==> src/rtl/tinyqv_mem_arbiter.sv <==
// Memory arbiter between the TinyQV instruction prefetcher and its data port.
// A single streaming-read controller is shared; data accesses always win.
module tinyqv_mem_arbiter #(
    parameter int ADDR_BITS = 24
) (
    input  logic                 clk,
    input  logic                 rst,

    input  logic [23:1]          instr_addr,
    input  logic                 instr_fetch_restart,
    input  logic                 instr_fetch_stall,
    output logic                 instr_fetch_started,
    output logic                 instr_fetch_stopped,
    output logic [15:0]          instr_data_in,
    output logic                 instr_ready,

    input  logic [27:0]          data_addr,
    input  logic [1:0]           data_write_n,
    input  logic [1:0]           data_read_n,
    input  logic [31:0]          data_out,
    input  logic                 data_continue,
    output logic                 data_ready,
    output logic [31:0]          data_in,

    output logic                 ctrl_start,
    output logic                 ctrl_stop,
    output logic [ADDR_BITS-1:0] ctrl_addr,
    output logic                 ctrl_write,
    output logic [1:0]           ctrl_size,
    output logic [31:0]          ctrl_wdata,
    input  logic                 ctrl_busy,
    input  logic                 ctrl_rvalid,
    input  logic [15:0]          ctrl_rdata,
    input  logic                 ctrl_done
);

    typedef enum logic [2:0] {IDLE, INSTR, STOP, DRD, DWR} state_t;

    state_t                 state_reg;
    logic                   ctrl_start_reg;
    logic                   ctrl_stop_reg;
    logic [ADDR_BITS-1:0]   ctrl_addr_reg;
    logic                   ctrl_write_reg;
    logic [1:0]             ctrl_size_reg;
    logic [31:0]            ctrl_wdata_reg;
    logic                   started_reg;
    logic                   stopped_reg;
    logic                   data_ready_reg;
    logic [31:0]            data_in_reg;
    logic                   half_reg;

    logic data_req;
    logic fetch_break;

    assign data_req    = (data_read_n != 2'b11) || (data_write_n != 2'b11);
    assign fetch_break = data_req || instr_fetch_stall || instr_fetch_restart;

    // Data accesses are independent transactions and only the low address bits reach memory.
    logic unused_ok;
    assign unused_ok = &{1'b0, data_continue, data_addr[27:ADDR_BITS]};

    always_ff @(posedge clk) begin
        if (rst) begin
            state_reg      <= IDLE;
            ctrl_start_reg <= 1'b0;
            ctrl_stop_reg  <= 1'b0;
            ctrl_addr_reg  <= '0;
            ctrl_write_reg <= 1'b0;
            ctrl_size_reg  <= 2'b11;
            ctrl_wdata_reg <= '0;
            started_reg    <= 1'b0;
            stopped_reg    <= 1'b0;
            data_ready_reg <= 1'b0;
            data_in_reg    <= '0;
            half_reg       <= 1'b0;
        end else begin
            ctrl_start_reg <= 1'b0;
            started_reg    <= 1'b0;
            stopped_reg    <= 1'b0;
            data_ready_reg <= 1'b0;
            case (state_reg)
                IDLE: begin
                    // The cycle showing data_ready is a bubble, so a request the CPU
                    // has not yet released is not mistaken for a new one.
                    if (!ctrl_busy && !data_ready_reg) begin
                        if (data_write_n != 2'b11) begin
                            ctrl_start_reg <= 1'b1;
                            ctrl_addr_reg  <= data_addr[ADDR_BITS-1:0];
                            ctrl_size_reg  <= data_write_n;
                            ctrl_write_reg <= 1'b1;
                            ctrl_wdata_reg <= data_out;
                            state_reg      <= DWR;
                        end else if (data_read_n != 2'b11) begin
                            ctrl_start_reg <= 1'b1;
                            ctrl_addr_reg  <= data_addr[ADDR_BITS-1:0];
                            ctrl_size_reg  <= data_read_n;
                            ctrl_write_reg <= 1'b0;
                            data_in_reg    <= '0;
                            half_reg       <= 1'b0;
                            state_reg      <= DRD;
                        end else if (instr_fetch_restart && !instr_fetch_stall) begin
                            ctrl_start_reg <= 1'b1;
                            ctrl_addr_reg  <= {instr_addr[ADDR_BITS-1:1], 1'b0};
                            ctrl_size_reg  <= 2'b11;
                            ctrl_write_reg <= 1'b0;
                            started_reg    <= 1'b1;
                            state_reg      <= INSTR;
                        end
                    end
                end
                INSTR: begin
                    if (fetch_break) begin
                        ctrl_stop_reg <= 1'b1;
                        state_reg     <= STOP;
                    end
                end
                STOP: begin
                    if (!ctrl_busy) begin
                        ctrl_stop_reg <= 1'b0;
                        stopped_reg   <= 1'b1;
                        state_reg     <= IDLE;
                    end
                end
                DRD: begin
                    if (ctrl_rvalid) begin
                        if (!half_reg) begin
                            data_in_reg[15:0] <= (ctrl_size_reg == 2'b00) ?
                                                 {8'h00, ctrl_rdata[7:0]} : ctrl_rdata;
                            if (ctrl_size_reg == 2'b10) begin
                                half_reg <= 1'b1;
                            end else begin
                                data_ready_reg <= 1'b1;
                                state_reg      <= IDLE;
                            end
                        end else begin
                            data_in_reg[31:16] <= ctrl_rdata;
                            data_ready_reg     <= 1'b1;
                            state_reg          <= IDLE;
                        end
                    end
                end
                DWR: begin
                    if (ctrl_done) begin
                        data_ready_reg <= 1'b1;
                        state_reg      <= IDLE;
                    end
                end
                default: state_reg <= IDLE;
            endcase
        end
    end

    // Halfwords are forwarded combinationally, but never in a cycle that ends the stream.
    assign instr_ready         = !rst && (state_reg == INSTR) && ctrl_rvalid && !fetch_break;
    assign instr_data_in       = ctrl_rdata;
    assign instr_fetch_started = started_reg;
    assign instr_fetch_stopped = stopped_reg;
    assign data_ready          = data_ready_reg;
    assign data_in             = data_in_reg;
    assign ctrl_start          = ctrl_start_reg;
    assign ctrl_stop           = ctrl_stop_reg;
    assign ctrl_addr           = ctrl_addr_reg;
    assign ctrl_write          = ctrl_write_reg;
    assign ctrl_size           = ctrl_size_reg;
    assign ctrl_wdata          = ctrl_wdata_reg;

endmodule

==> config.mk <==
export PLATFORM = asap7
export DESIGN_NAME = tinyqv_mem_arbiter
export DESIGN_NICKNAME = d
export VERILOG_FILES = /design/src/rtl/tinyqv_mem_arbiter.sv
export SDC_FILE = /design/constraint.sdc
export NUM_CORES = 1
export LEC_CHECK = 0
export ABC_AREA = 1
export BUFFER_PORTS_ARGS = -buffer_cell BUFx2_ASAP7_75t_R
export CAP_MARGIN = 20
export CORE_ASPECT_RATIO = 0.7
export CORE_MARGIN = 1
export CORE_UTILIZATION = 28
export CORNER = WC
export CTS_CLUSTER_SIZE = 12
export DETAILED_ROUTE_END_ITERATION = 6
export GPL_TIMING_DRIVEN = 0
export PLACE_DENSITY_LB_ADDON = 0.3
export SLEW_MARGIN = 20
export SYNTH_ARGS = -nofsm -noshare
export SYNTH_HDL_FRONTEND = slang
export SYNTH_SLANG_ARGS = --single-unit
==> constraint.sdc <==
# times in ps, capacitances in fF
create_clock -name clk -period 467 [get_ports clk]
set_input_delay 46.7 -clock clk [delete_from_list [all_inputs] [get_ports clk]]
set_output_delay 46.7 -clock clk [all_outputs]
set_load 5 [all_outputs]
==> asap7_excerpts/config.mk <==
# Excerpt of asap7/config.mk
# The design's config.mk overrides what is set with ?=.
export DONT_USE_CELLS          = *x1p*_ASAP7* *xp*_ASAP7*
export DONT_USE_CELLS          += SDF* ICG*
export IO_PLACER_H             ?= M4
export IO_PLACER_V             ?= M5
export MIN_ROUTING_LAYER       ?= M2
export MIN_CLK_ROUTING_LAYER   ?= M4
export MAX_ROUTING_LAYER       ?= M7
==> asap7_excerpts/tech.lef <==
# Excerpt of asap7/lef/asap7_tech_1x_201209.lef
LAYER M2
  TYPE ROUTING ;
  DIRECTION HORIZONTAL ;
  WIDTH 0.018 ;
  PITCH 0.045 0.036 ;
END M2
LAYER M3
  TYPE ROUTING ;
  DIRECTION VERTICAL ;
  PITCH 0.036 ;
  WIDTH 0.018 ;
END M3
LAYER M4
  TYPE ROUTING ;
  DIRECTION HORIZONTAL ;
  PITCH 0.048 ;
  WIDTH 0.024 ;
END M4
LAYER M5
  TYPE ROUTING ;
  DIRECTION VERTICAL ;
  PITCH 0.048 ;
  WIDTH 0.024 ;
END M5
LAYER M6
  TYPE ROUTING ;
  DIRECTION HORIZONTAL ;
  PITCH 0.064 ;
  WIDTH 0.032 ;
END M6
LAYER M7
  TYPE ROUTING ;
  DIRECTION VERTICAL ;
  PITCH 0.064 ;
  WIDTH 0.032 ;
  TYPE ROUTING ;
  DIRECTION VERTICAL ;
END M7
# Excerpt of asap7/lef/asap7sc7p5t_28_R_1x_220121a.lef
SITE asap7sc7p5t
  CLASS CORE ;
  SIZE 0.054 BY 0.270 ;
END asap7sc7p5t
==> asap7_excerpts/setRC.tcl <==
# Excerpt of asap7/setRC.tcl
# kohm/um and fF/um, for estimates until the routed wires are extracted.
set_layer_rc -layer M2 -resistance 4.62311E-02 -capacitance 1.84542E-01
set_layer_rc -layer M3 -resistance 3.63251E-02 -capacitance 1.53955E-01
set_layer_rc -layer M4 -resistance 2.03083E-02 -capacitance 1.89434E-01
set_layer_rc -layer M5 -resistance 1.93005E-02 -capacitance 1.71593E-01
set_layer_rc -layer M6 -resistance 1.18619E-02 -capacitance 1.76146E-01
set_layer_rc -layer M7 -resistance 1.25311E-02 -capacitance 1.47030E-01
set_wire_rc -signal -resistance 3.23151E-02 -capacitance 1.73323E-01
set_wire_rc -clock -resistance 5.13971E-02 -capacitance 1.44549E-01
==> asap7_excerpts/cells.lib <==
/* Parts of the Liberty data used for synthesis and timing (excerpt, values as in the source). It
   holds, for a selection of cell families, the type with the most instances after synthesis of the
   first run. Some cells of the worst setup path after layout of the first run are included. Some of
   that path's arcs have their delay table, in full. The other tables are samples, cut to their
   first index points. All files have the units and conditions of the first. Everything else is left
   out. */
/* asap7/lib/NLDM/asap7sc7p5t_INVBUF_RVT_SS_nldm_220122.lib.gz */
library (asap7sc7p5t_INVBUF_RVT_SS_nldm_211120) {
  delay_model : table_lookup;
  capacitive_load_unit (1,ff);
  leakage_power_unit : "1pW";
  time_unit : "1ps";
  voltage_unit : "1V";
  input_threshold_pct_fall : 50;
  input_threshold_pct_rise : 50;
  nom_temperature : 100;
  nom_voltage : 0.63;
  output_threshold_pct_fall : 50;
  output_threshold_pct_rise : 50;
  slew_lower_threshold_pct_fall : 10;
  slew_lower_threshold_pct_rise : 10;
  slew_upper_threshold_pct_fall : 90;
  slew_upper_threshold_pct_rise : 90;
  operating_conditions (PVT_0P63V_100C) {
    process : 1;
    temperature : 100;
    voltage : 0.63;
  }
  lu_table_template (delay_template_7x7_x1) {
    variable_1 : input_net_transition;
    variable_2 : total_output_net_capacitance;
  }
  power_lut_template (power_template_7x7_x1) {
    variable_1 : input_transition_time;
    variable_2 : total_output_net_capacitance;
  }
  cell (BUFx2_ASAP7_75t_R) {
    area : 0.0729;
    leakage_power () {
      value : 1885.9;
    }
    pin (Y) {
      direction : output;
      function : "A";
      internal_power () {
        related_pin : "A";
        rise_power (power_template_7x7_x1) {
          index_1 ("5, 10");
          index_2 ("1.44, 2.88");
          values ( \
            "0.136934, 0.143171", \
            "0.135041, 0.141069" \
          );
        }
      }
    }
    pin (A) {
      direction : input;
      capacitance : 0.5065;
      rise_capacitance : 0.5065;
      fall_capacitance : 0.506375;
    }
  }
  cell (BUFx6f_ASAP7_75t_R) {
    area : 0.1458;
    pin (Y) {
      direction : output;
      function : "A";
      timing () {
        related_pin : "A";
        timing_sense : positive_unate;
        timing_type : combinational;
        cell_fall (delay_template_7x7_x1) {
          index_1 ("5, 10, 20, 40, 80, 160, 320");
          index_2 ("2.88, 5.76, 11.52, 23.04, 46.08, 92.16, 184.32");
          values ( \
            "23.4347, 26.8166, 32.4494, 42.4492, 61.4884, 99.0754, 174.014", \
            "25.3251, 28.6431, 34.2268, 44.2316, 63.2571, 100.827, 175.808", \
            "28.8082, 32.1925, 37.8381, 47.8333, 66.8814, 104.484, 179.415", \
            "35.6888, 39.0962, 44.7122, 54.6717, 73.7153, 111.175, 186.126", \
            "45.8207, 49.4843, 55.4354, 65.6246, 84.6795, 122.125, 197.015", \
            "59.1864, 63.2342, 69.599, 80.1976, 99.4632, 136.81, 211.456", \
            "76.2117, 80.7925, 87.8708, 99.0524, 118.571, 156.154, 230.7" \
          );
        }
      }
    }
    pin (A) {
      direction : input;
      capacitance : 1.11924;
      rise_capacitance : 1.11924;
      fall_capacitance : 1.11802;
    }
  }
  cell (INVx1_ASAP7_75t_R) {
    area : 0.04374;
    leakage_power () {
      value : 707.158;
    }
    pin (Y) {
      direction : output;
      function : "!A";
    }
    pin (A) {
      direction : input;
      capacitance : 0.578766;
      rise_capacitance : 0.578766;
      fall_capacitance : 0.578112;
    }
  }
}
/* asap7/lib/NLDM/asap7sc7p5t_SEQ_RVT_SS_nldm_220123.lib */
library (asap7sc7p5t_SEQ_RVT_SS_nldm_220123) {
  power_lut_template (passive_power_template_7x1) {
    variable_1 : input_transition_time;
  }
  cell (DFFHQNx1_ASAP7_75t_R) {
    area : 0.2916;
    leakage_power () {
      value : 3148.24;
    }
    pin (QN) {
      direction : output;
      function : "IQN";
    }
    pin (CLK) {
      direction : input;
      capacitance : 0.446638;
      rise_capacitance : 0.446567;
      fall_capacitance : 0.446638;
      internal_power () {
        when : "(!D * !QN)";
        fall_power (passive_power_template_7x1) {
          index_1 ("5, 10, 20");
          values ( \
            "0.451302, 0.449199, 0.445102" \
          );
        }
      }
    }
    pin (D) {
      direction : input;
      capacitance : 0.524726;
      rise_capacitance : 0.524726;
      fall_capacitance : 0.518657;
    }
    ff (IQN,IQNN) {
      clocked_on : "CLK";
      next_state : "!D";
    }
  }
}
/* asap7/lib/NLDM/asap7sc7p5t_SIMPLE_RVT_SS_nldm_211120.lib.gz */
library (asap7sc7p5t_SIMPLE_RVT_SS_nldm_211120) {
  lu_table_template (delay_template_7x7_x1) {
    variable_1 : input_net_transition;
    variable_2 : total_output_net_capacitance;
  }
  cell (NAND2x2_ASAP7_75t_R) {
    area : 0.1458;
    pin (Y) {
      direction : output;
      function : "(!A) + (!B)";
      timing () {
        related_pin : "A";
        timing_sense : negative_unate;
        timing_type : combinational;
        cell_rise (delay_template_7x7_x1) {
          index_1 ("5, 10, 20, 40, 80, 160, 320");
          index_2 ("1.44, 2.88, 5.76, 11.52, 23.04, 46.08, 92.16");
          values ( \
            "14.9788, 19.7408, 29.1277, 47.7103, 84.7072, 158.603, 306.278", \
            "16.5753, 21.4107, 30.8339, 49.3791, 86.3602, 160.253, 307.951", \
            "20.1572, 24.9434, 34.3372, 53.0471, 89.985, 163.855, 311.448", \
            "26.9107, 32.4294, 42.0363, 60.6491, 97.5008, 171.612, 319.225", \
            "36.1558, 43.7543, 56.1302, 75.4847, 112.696, 186.399, 333.479", \
            "49.1824, 59.5327, 76.3554, 102.763, 143.117, 216.346, 364.073", \
            "67.3829, 81.1114, 104.489, 140.432, 195.75, 278.498, 424.51" \
          );
        }
      }
    }
    pin (A) {
      direction : input;
      capacitance : 1.79122;
      rise_capacitance : 1.79122;
      fall_capacitance : 1.73033;
    }
    pin (B) {
      direction : input;
      capacitance : 1.91095;
      rise_capacitance : 1.91095;
      fall_capacitance : 1.90864;
    }
  }
}
Cells and area after synthesis of the first run, for the excerpt's cell types
{"lib_cell": "INVx1", "n": 111, "total_area_um2": 4.855}
{"lib_cell": "DFFHQNx1", "n": 100, "total_area_um2": 29.160}
{"lib_cell": "BUFx2", "n": 72, "total_area_um2": 5.249}
{"lib_cell": "BUFx6f", "n": 5, "total_area_um2": 0.729}
{"lib_cell": "NAND2x2", "n": 3, "total_area_um2": 0.437}
{"lib_cell": "types not in the excerpt (25)", "n": 363, "total_area_um2": 40.197}
{"lib_cell": "all cells", "n": 654, "total_area_um2": 80.627}

Cell delays on the worst setup path of the routed design of the first run
Loads are pin plus wire capacitance. Wire resistance can move a delay away from a plain table lookup.
{"block": "layout_launch", "path_kind": "register to register", "launch_clk_at_ps": 99.5}
{"lib_cell": "DFFHQNx1", "arc": "CLK -> QN", "edge_in_out": "rise -> fall", "wire_delay_in_ps": 0.0, "in_slew_ps": 49.2, "fanout": 1, "load_cap_fF": 1.17, "arc_delay_ps": 88.8, "t_out_ps": 188.2}
{"lib_cell": "BUFx6f", "arc": "A -> Y", "edge_in_out": "fall -> fall", "wire_delay_in_ps": 0.1, "in_slew_ps": 36.2, "fanout": 2, "load_cap_fF": 3.57, "arc_delay_ps": 35.1, "t_out_ps": 223.4}
{"lib_cell": "BUFx3", "arc": "A -> Y", "edge_in_out": "fall -> fall", "wire_delay_in_ps": 0.2, "in_slew_ps": 14.0, "fanout": 5, "load_cap_fF": 5.95, "arc_delay_ps": 37.0, "t_out_ps": 260.6}
{"lib_cell": "NAND3x2", "arc": "B -> Y", "edge_in_out": "fall -> rise", "wire_delay_in_ps": 0.6, "in_slew_ps": 27.8, "fanout": 4, "load_cap_fF": 5.62, "arc_delay_ps": 39.6, "t_out_ps": 300.8}
{"lib_cell": "NOR2x2", "arc": "A -> Y", "edge_in_out": "rise -> fall", "wire_delay_in_ps": 1.1, "in_slew_ps": 66.9, "fanout": 3, "load_cap_fF": 3.29, "arc_delay_ps": 36.5, "t_out_ps": 338.3}
{"lib_cell": "NOR2x2", "arc": "A -> Y", "edge_in_out": "fall -> rise", "wire_delay_in_ps": 0.6, "in_slew_ps": 36.4, "fanout": 2, "load_cap_fF": 4.17, "arc_delay_ps": 31.0, "t_out_ps": 369.9}
{"lib_cell": "NOR2x2", "arc": "B -> Y", "edge_in_out": "rise -> fall", "wire_delay_in_ps": 0.2, "in_slew_ps": 39.6, "fanout": 2, "load_cap_fF": 2.51, "arc_delay_ps": 24.4, "t_out_ps": 394.5}
{"lib_cell": "NAND2x2", "arc": "A -> Y", "edge_in_out": "fall -> rise", "wire_delay_in_ps": 0.2, "in_slew_ps": 26.8, "fanout": 5, "load_cap_fF": 8.42, "arc_delay_ps": 44.9, "t_out_ps": 439.6}
{"lib_cell": "BUFx12f", "arc": "A -> Y", "edge_in_out": "rise -> rise", "wire_delay_in_ps": 0.9, "in_slew_ps": 73.1, "fanout": 10, "load_cap_fF": 11.34, "arc_delay_ps": 44.0, "t_out_ps": 484.5}
{"lib_cell": "OAI21x1", "arc": "A2 -> Y", "edge_in_out": "rise -> fall", "wire_delay_in_ps": 1.1, "in_slew_ps": 23.4, "fanout": 1, "load_cap_fF": 1.15, "arc_delay_ps": 17.6, "t_out_ps": 503.2}
{"lib_cell": "AOI21x1", "arc": "A1 -> Y", "edge_in_out": "fall -> rise", "wire_delay_in_ps": 0.1, "in_slew_ps": 27.7, "fanout": 1, "load_cap_fF": 0.67, "arc_delay_ps": 19.0, "t_out_ps": 522.4}
{"block": "layout_path_end", "arrival_ps": 522.4, "t_required_ps": 542.0, "setup_slack_ps": 19.6}

==> impl_metrics.yaml, run 1 <==
place:
  routabilityCongestion: 0.540
  io_buffer_count: 218
  place_hpwl_mm: 1.65
route:
  routed-wl-m4_um: 202
  avgRoutedWirePerCell_um: 2.00
  route.m3.wl_um: 807
  drc: 0
  drtAntennaViolNets: 0
  top_layer_used: "M5"
  detailedRoute.firstPassIterationCount: 4
  routed_wl_mm: 2.06
  wl_m2_um: 912
  drt_iter0_markers: 87
  via_per_inst: 6.02
  vias: 6216
synth:
  synthAdderAreaFrac_pct: 0
  synth.largest_area_cell: "DFFHQNx1"
  yosys_warnings: 1
  synth_area_sq_um: 80.6
  postSynthCellCount: 654
  yosysSeqAreaShare_pct: 36.2
  synth_cell_types: 30
  synth_seq_cells: 100
  synth_async_sr_flop_share_pct: 0
  synth_top_area_share_pct: 36.2
  synth_ff_type: "DFFHQNx1"
  synth.area.top_cells: "DFFHQNx1 36%, NAND3x1 7.2%, BUFx2 6.5%"
  synth_comb_area_leader: "compound AO/OA/AOI/OAI gates"
  synth_compound_area_share_pct: 25.2
  synthXorXnorAreaFrac_pct: 0
  yosys.area_share.simple_pct: 21.9
  syn_area_per_cell_sq_um: 0.123
  syn_nets: 765
cts:
  clk_latency_ps: 100
  cts_inserted_buffers: 9
  cts.clk_slew.worst_paths_ps: 49
  cts.path.max_buffers: 2
  htreeDepth: 3
  cts-root-buf: "BUFx4"
  cts_tree: "built"
  cts.sinks: 100
power_and_ir_drop:
  clkPwrFrac_pct: 22.4
  switching_share_pct: 33.7
  ir_drop_v: 0.00156
  power_uw: 519
  p_int_uw: 342
  p_comb_share_pct: 33.1
  switchingPower_uw: 175
  p_seq_share_pct: 44.5
  power_leakage_nw: 1400
  power_density_nw_per_um2: 4950
critical_path:
  cp_max_fo: 10
  worstSetupPathType: "reg -> reg"
  arrival_ps: 522
  required_ps: 542
  endpoint_kind: "flip-flop"
  startpoint_type: "flip-flop"
timing:
  max_slew_margin_pct: 64.7
  tns_ps: 0
  hold_viol: 0
  fmax_ghz: 2.24
  fin_crit_sh_pct: 95.8
  setup_violations: 0
  skew_ps: 8.03
  finalMaxSlewViolations: 0
  finalCriticalPeriod_ps: 447
  rsz0062_at_grt: "yes"
  worst_pin_slew_ps: 113
final_layout:
  layout_common_cells: "329 x BUFx2, 110 x INVx1, 98 x DFFHQNx1"
  register_area_sq_um: 29.2
  final_common_cell: "BUFx2"
  drive_above_1_share_pct: 53.8
  antenna_cells: 0
  fill_cells: 1437
  area_growth_pct: 30.1
  multi_input_area_sq_um: 38.1
  finalNetCount: 1035
grt:
  grt_pass1_vias: 5970
  track_usage_pct: 6.99
  grt_overflow_total: 0
  grt_max_degree: 18
  grt_pass1_wl_mm: 3.16
floorplan:
  rows: 52
  die_y_um: 16.2
  die_area_sq_um: 361
  core-area_sq_um: 284
  ios: 224
  die_width_um: 22.3
  start_util_pct: 28.4
status:
  outcome: "completed"
hold_path:
  min_path_type: "in -> reg"
flow_run:
  maxCapViolations: 0
==> routing by layer <==
| layer | track usage [%] | vias to the layer above |
|---|---|---|
| M6 | 0 | 0 |
| M4 | 3.59 | 150 |
| M3 | 11.5 | 352 |
| M7 | 0 | - |
| M1 | - | 2590 |
| M2 | 16.6 | 3124 |
| M5 | 2.99 | 0 |
==> cell usage after synthesis (all sizes together) (2+ instances only) <==
master  count
INV       118
DFFHQN    100
BUF        90
OA21       50
NAND2      45
AOI21      38
NAND3      37
OAI21      37
OA211      32
AND3       30
AO21       29
AND2       27
NOR2       14
NOR3        2
==> per-stage QoR <==
step	cells	hold WS [ps]	util (%)	cell area [sq um]	setup WS, ps
global route	1033	0.270	36.9	105	-1.07
finish	1033	6.85	36.9	105	19.6
CTS	1021	0.0859	36.5	104	-0.368
floorplan	654	58.3	-	80.6	48.1
detailed placement	976	93.3	35.0	99.6	15.3
global placement	976	93.1	35.0	99.6	12.5
==> path summary, 6_finish.rpt <==
| kind | start | to | slack, ps | depth (start not counted) |
|---|---|---|---|---|
| max | state_reg[0] | data_in[1] | 20 | 10 |
| min | ctrl_busy | instr_fetch_stopped | 7 | 4 |
| max reg2reg | state_reg[0] | data_in[1] | 20 | 10 |
| min reg2reg | data_in[7] | data_in[7] | 93 | 3 |
==> cells by family (layout without fill, tap and decap cells) <==
logic type / Yosys count / in the layout
compound gates: 187 / 187
simple gates: 159 / 159
buf+inv: 208 / 483
flops: 100 / 100
==> layout make-up <==
type,instances,area share (%)
clock buffer,11,1.18
sequential,100,27.8
clock inverter,5,0.681
tap,104,2.89
inverter,118,5.10
buffer,89,7.78
multi-input combinational,346,36.3
timing repair buffer,260,18.2
==> timing repair <==
item | 4_1_cts | 5_1_grt
setup buffers | 4 | 6
pin swaps | 3 | 4
endpoints found under the hold margin | 23 | 7
resized for setup | 7 | 8
endpoints found under the setup margin | 1 | 64
hold buffers | 25 | 7
==> power by group through the flow <==
stage	Sequential (mW)	Combinational (mW)	Clock [mW]
6_report	0.231	0.172	0.116
5_1_grt	0.232	0.180	0.126
4_1_cts	0.231	0.171	0.121
3_5_place_dp	0.239	0.167	0
3_3_place_gp	0.239	0.167	0
2_1_floorplan	0.239	0.123	0
==> critical path, stage by stage, from the launching register on <==
cell and delay [ps]:
DFFHQNx1 89, BUFx6f 35, BUFx3 37, NAND3x2 40
NOR2x2 36, NOR2x2 31, NOR2x2 24, NAND2x2 45
BUFx12f 44, OAI21x1 18, AOI21x1 19
Power figures use the tool's default switching activity.
==> run 2: changes to the inputs <==
- GPL_TIMING_DRIVEN: 0 -> 1
- clock period: 467 -> 460 ps (I/O delays scaled with it)
==> impl_metrics.yaml, run 2 (synthesis gave the netlist of run 1 again) <==
status:
  outcome: "completed"
floorplan:
  start_util_pct: 28.4
  ios: 224
  die_area_sq_um: 361
  rows: 52
  die_width_um: 22.3
  core-area_sq_um: 284
  die_y_um: 16.2
timing:
  worst_pin_slew_ps: 223
  finalMaxSlewViolations: 0
  hold_viol: 0
  finalCriticalPeriod_ps: 449
  rsz0062_at_grt: "yes"
  setup_violations: 0
  skew_ps: 10.4
  max_slew_margin_pct: 30.4
  fmax_ghz: 2.23
  fin_crit_sh_pct: 97.6
power_and_ir_drop:
  switchingPower_uw: 175
  switching_share_pct: 33.3
  power_density_nw_per_um2: 5170
  p_seq_share_pct: 44.6
  clkPwrFrac_pct: 24.8
  p_comb_share_pct: 30.6
  ir_drop_v: 0.00159
  power_leakage_nw: 1280
  power_uw: 524
  p_int_uw: 348
route:
  drt_iter0_markers: 109
  routed_wl_mm: 1.96
  avgRoutedWirePerCell_um: 1.96
  wl_m2_um: 867
  routed-wl-m4_um: 170
  detailedRoute.firstPassIterationCount: 3
  route.m3.wl_um: 811
  drtAntennaViolNets: 0
  via_per_inst: 6.20
  vias: 6178
  drc: 0
final_layout:
  layout_common_cells: "298 x BUFx2, 110 x INVx1, 99 x DFFHQNx1"
  finalNetCount: 999
  area_growth_pct: 25.7
  fill_cells: 1429
  final_common_cell: "BUFx2"
  register_area_sq_um: 29.2
  fin_area_sq_um: 101
  drive_above_1_share_pct: 51.7
  fin_util_pct: 35.7
  antenna_cells: 0
  multi_input_area_sq_um: 38.1
place:
  placed_area_sq_um: 93.3
  routabilityCongestion: 0.532
  io_buffer_count: 218
  place_hpwl_mm: 1.48
critical_path:
  startpoint_type: "flip-flop"
  endpoint_kind: "flip-flop"
  crit_path_cell_trace: "BUFx2 > INVx3 > NOR2x2 > NAND2x2 > NOR2x1 > NOR3x2 > BUFx5 > NAND3x1 > AOI21x1"
  slowest_stage: "DFFHQNx1"
  slowest_delay_ps: 104
  path_buf_inv: 3
  worstSetupPathType: "reg -> reg"
  cp_max_fo: 15
  required_ps: 534
  arrival_ps: 523
  cpLargestDelayFamily: "simple AND/OR/NAND/NOR gates"
cts:
  htreeDepth: 3
  cts.path.max_buffers: 2
  cts.sinks: 100
  cts_inserted_buffers: 9
  cts.clk_slew.worst_paths_ps: 52
  cts_tree: "built"
  clk_latency_ps: 103
  cts-root-buf: "BUFx4"
grt:
  grt_max_degree: 37
  grt_pass1_wl_mm: 3.02
  grt_pass1_vias: 5841
  grt_overflow_total: 0
  track_usage_pct: 6.59
hold_path:
  min_path_type: "in -> reg"
flow_run:
  maxCapViolations: 0
## run 2: cell types whose count changed in the layout (fill, tap and decap cells not counted), moves of 3 or more
cell	previous run	this run
BUFx3	5	9
BUFx12f	6	0
BUFx5	0	3
BUFx2	329	298
BUFx6f	8	3
## run 2: worst min-delay path, delay by kind of cell
family	cells	cell delay (ps)
compound gates	1	34
buf+inv	1	30
simple gates	1	26
## run 2: per-stage QoR
step | hold slack (ps) | setup TNS, ps | std cells | setup slack (ps)
global route | 0.333 | -5.28 | 997 | -3.28
finish | 9.21 | 0 | 997 | 10.9
floorplan | 57.6 | 0 | 654 | 41.1
global placement | 92.8 | 0 | 907 | 19.1
detailed placement | 93.2 | 0 | 907 | 17.2
CTS | 0.0123 | 0 | 987 | 0.330
## run 2: per-layer routing
layer  up-vias  global-route usage (%)
M5           2                    2.14
M3         350                    11.3
M1        2518                       -
M2        3166                    16.0
M4         142                    3.06
M7           -                       0
M6           0                       0
## run 2: power groups by stage
stage	sequential (mW)	clock (mW)	combinational, mW
floorplan	0.242	0	0.125
global route	0.235	0.141	0.168
CTS	0.234	0.134	0.160
detailed placement	0.243	0	0.151
global placement	0.243	0	0.151
finish	0.234	0.130	0.160
## run 2: area by class of cell
| type | instances | area share [%] |
|---|---|---|
| sequential | 100 | 28.8 |
| tap | 104 | 2.99 |
| multi-input combinational | 346 | 37.6 |
| clock buffer | 12 | 1.52 |
| clock inverter | 4 | 0.834 |
| timing repair buffer | 313 | 23.0 |
| inverter | 118 | 5.28 |
## run 2: what timing repair did
| item | in CTS | in global routing |
|---|---|---|
| gates resized for setup | 2 | 4 |
| endpoints found under the hold margin | 69 | 8 |
| setup endpoints to repair | 1 | 8 |
| hold buffers | 59 | 8 |
| pin swaps | 0 | 1 |
| setup buffers | 5 | 2 |
## run 2: path summary, 6_finish.rpt
| path | from | to | slack (ps) | cells past startpoint |
|---|---|---|---|---|
| min | ctrl_rvalid | data_ready | 9 | 3 |
| max reg2reg | state_reg[2] | data_in[19] | 11 | 9 |
| min reg2reg | data_in[10] | data_in[10] | 93 | 3 |
| max | state_reg[2] | data_in[19] | 11 | 9 |
==> run 3: changes to the inputs <==
- CTS_BUF_LIST: unset -> BUFx8_ASAP7_75t_R
==> impl_metrics.yaml, run 3 (synthesis gave the netlist of run 1 again) <==
hold_path:
  min_path_cells: 3
  worstHoldStart: "ctrl_busy"
  min_path_type: "in -> reg"
final_layout:
  area_growth_pct: 19.6
  drive_above_1_share_pct: 47.5
  final_common_cell: "BUFx2"
  fin_cells: 927
  finalNetCount: 929
  antenna_cells: 0
  layout_common_cells: "227 x BUFx2, 111 x INVx1, 99 x DFFHQNx1"
place:
  io_buffer_count: 218
  dp_cells: 907
  routabilityCongestion: 0.532
  place_hpwl_mm: 1.48
  place_ws_ps: 17.2
cts:
  cts.sinks: 100
  cts.clk_slew.worst_paths_ps: 31
  cts_tree: "built"
  cts-root-buf: "BUFx8"
  htreeDepth: 3
  cts.path.max_buffers: 2
  postCtsHoldBufs: 0
  cts_inserted_buffers: 9
  clk_latency_ps: 82
timing:
  hold_viol: 0
  hold_slack_ps: 6.05
  max_slew_margin_pct: 30.5
  fmax_ghz: 2.28
  skew_ps: 5.90
  finalMaxSlewViolations: 0
  fin_ws_ps: 21.9
  setup_violations: 0
  worst_pin_slew_ps: 223
  finalCriticalPeriod_ps: 438
  rsz0062_at_grt: "no"
  fin_crit_sh_pct: 95.2
  tns_ps: 0
route:
  detailedRoute.firstPassIterationCount: 4
  routed_wl_mm: 1.91
  route.m3.wl_um: 768
  avgRoutedWirePerCell_um: 2.06
  via_per_inst: 6.37
  drt_iter0_markers: 120
  drtAntennaViolNets: 0
  wl_m2_um: 859
  drc: 0
  vias: 5908
  routed-wl-m4_um: 174
critical_path:
  startpoint_type: "flip-flop"
  cp_max_fo: 4
  r2r_cells: 9
  path_depth: 5
  crit_path_cell_trace: "AND3x2 > INVx1 > NOR2x1 > AND3x1 > BUFx3"
  arrival_ps: 392
  slowest_delay_ps: 112
  worstSetupStartpoint: "state_reg[2]"
  required_ps: 414
  worstSetupPathType: "reg -> out"
  path_buf_inv: 2
  reg2reg_from: "state_reg[2]"
  cpLargestDelayFamily: "simple AND/OR/NAND/NOR gates"
  slowest_stage: "DFFHQNx1"
  endpoint_kind: "output port"
floorplan:
  start_util_pct: 28.4
  die_y_um: 16.2
  die_width_um: 22.3
  rows: 52
  die_area_sq_um: 361
  ios: 224
  core-area_sq_um: 284
flow_run:
  maxCapViolations: 0
power_and_ir_drop:
  power_leakage_nw: 1220
  power_uw: 527
  ir_drop_v: 0.00183
  power_density_nw_per_um2: 5470
status:
  outcome: "completed"
grt:
  grt_overflow_total: 0
  grt_max_degree: 37
  grt_pass1_vias: 5509
  track_usage_pct: 6.47
  grt_pass1_wl_mm: 2.93
[run 3: routing by layer]
layer,track usage [%],share of wire (%),vias to the layer above
M1,-,-,2378
M2,15.8,45,3036
M3,10.7,40,351
M4,3.12,9.1,141
M5,2.28,5.7,2
M6,0,0,0
M7,0,0,-
[run 3: where the power goes]
part	leakage [nW]	internal (mW)	total, mW	switching (mW)
Combinational	907	0.0617	0.151	0.0882
Sequential	269	0.227	0.236	0.00857
Clock	42.1	0.0639	0.141	0.0768
Total	1220	0.352	0.527	0.174
[run 3: worst reg2reg max path: stages, from the launching register on]
cell and delay (ps):
DFFHQNx1 112, BUFx6f 45, NAND3x2 31, NOR2x2 38, NOR2x2 31, NOR2x2 28, NAND2x2 20, BUFx5 55
OAI21x1 31, AOI21x1 19
[run 3: cell type report]
| class | instances | area, sq um |
|---|---|---|
| fillers | 1420 | 188 |
| multi-input cells | 346 | 38.0 |
| flip-flops and latches | 100 | 29.2 |
| repair buffers | 243 | 18.2 |
| inverters | 118 | 5.35 |
| well taps | 104 | 3.03 |
| clock buffers | 10 | 1.75 |
| clock inverters | 6 | 0.977 |
[run 3: path summary, 6_finish.rpt]
kind,to,slack (ps)
setup / recovery,instr_ready,22
hold / removal,instr_fetch_stopped,6
hold reg to reg,data_in[10],93
setup reg to reg,data_in[8],22
[run 3: what timing repair did]
action	4_1_cts	5_1_grt
resized for setup	1	3
setup endpoints to repair	1	5
endpoints found under the hold margin	0	0
setup buffers	2	2
[run 3: metrics by stage]
stage	utilization [%]	cell area, sq um
final	33.9	96.5
after global placement	32.8	93.3
after CTS	33.9	96.3
after floorplan	-	80.6
after detailed placement	32.8	93.3
after global routing	33.9	96.5
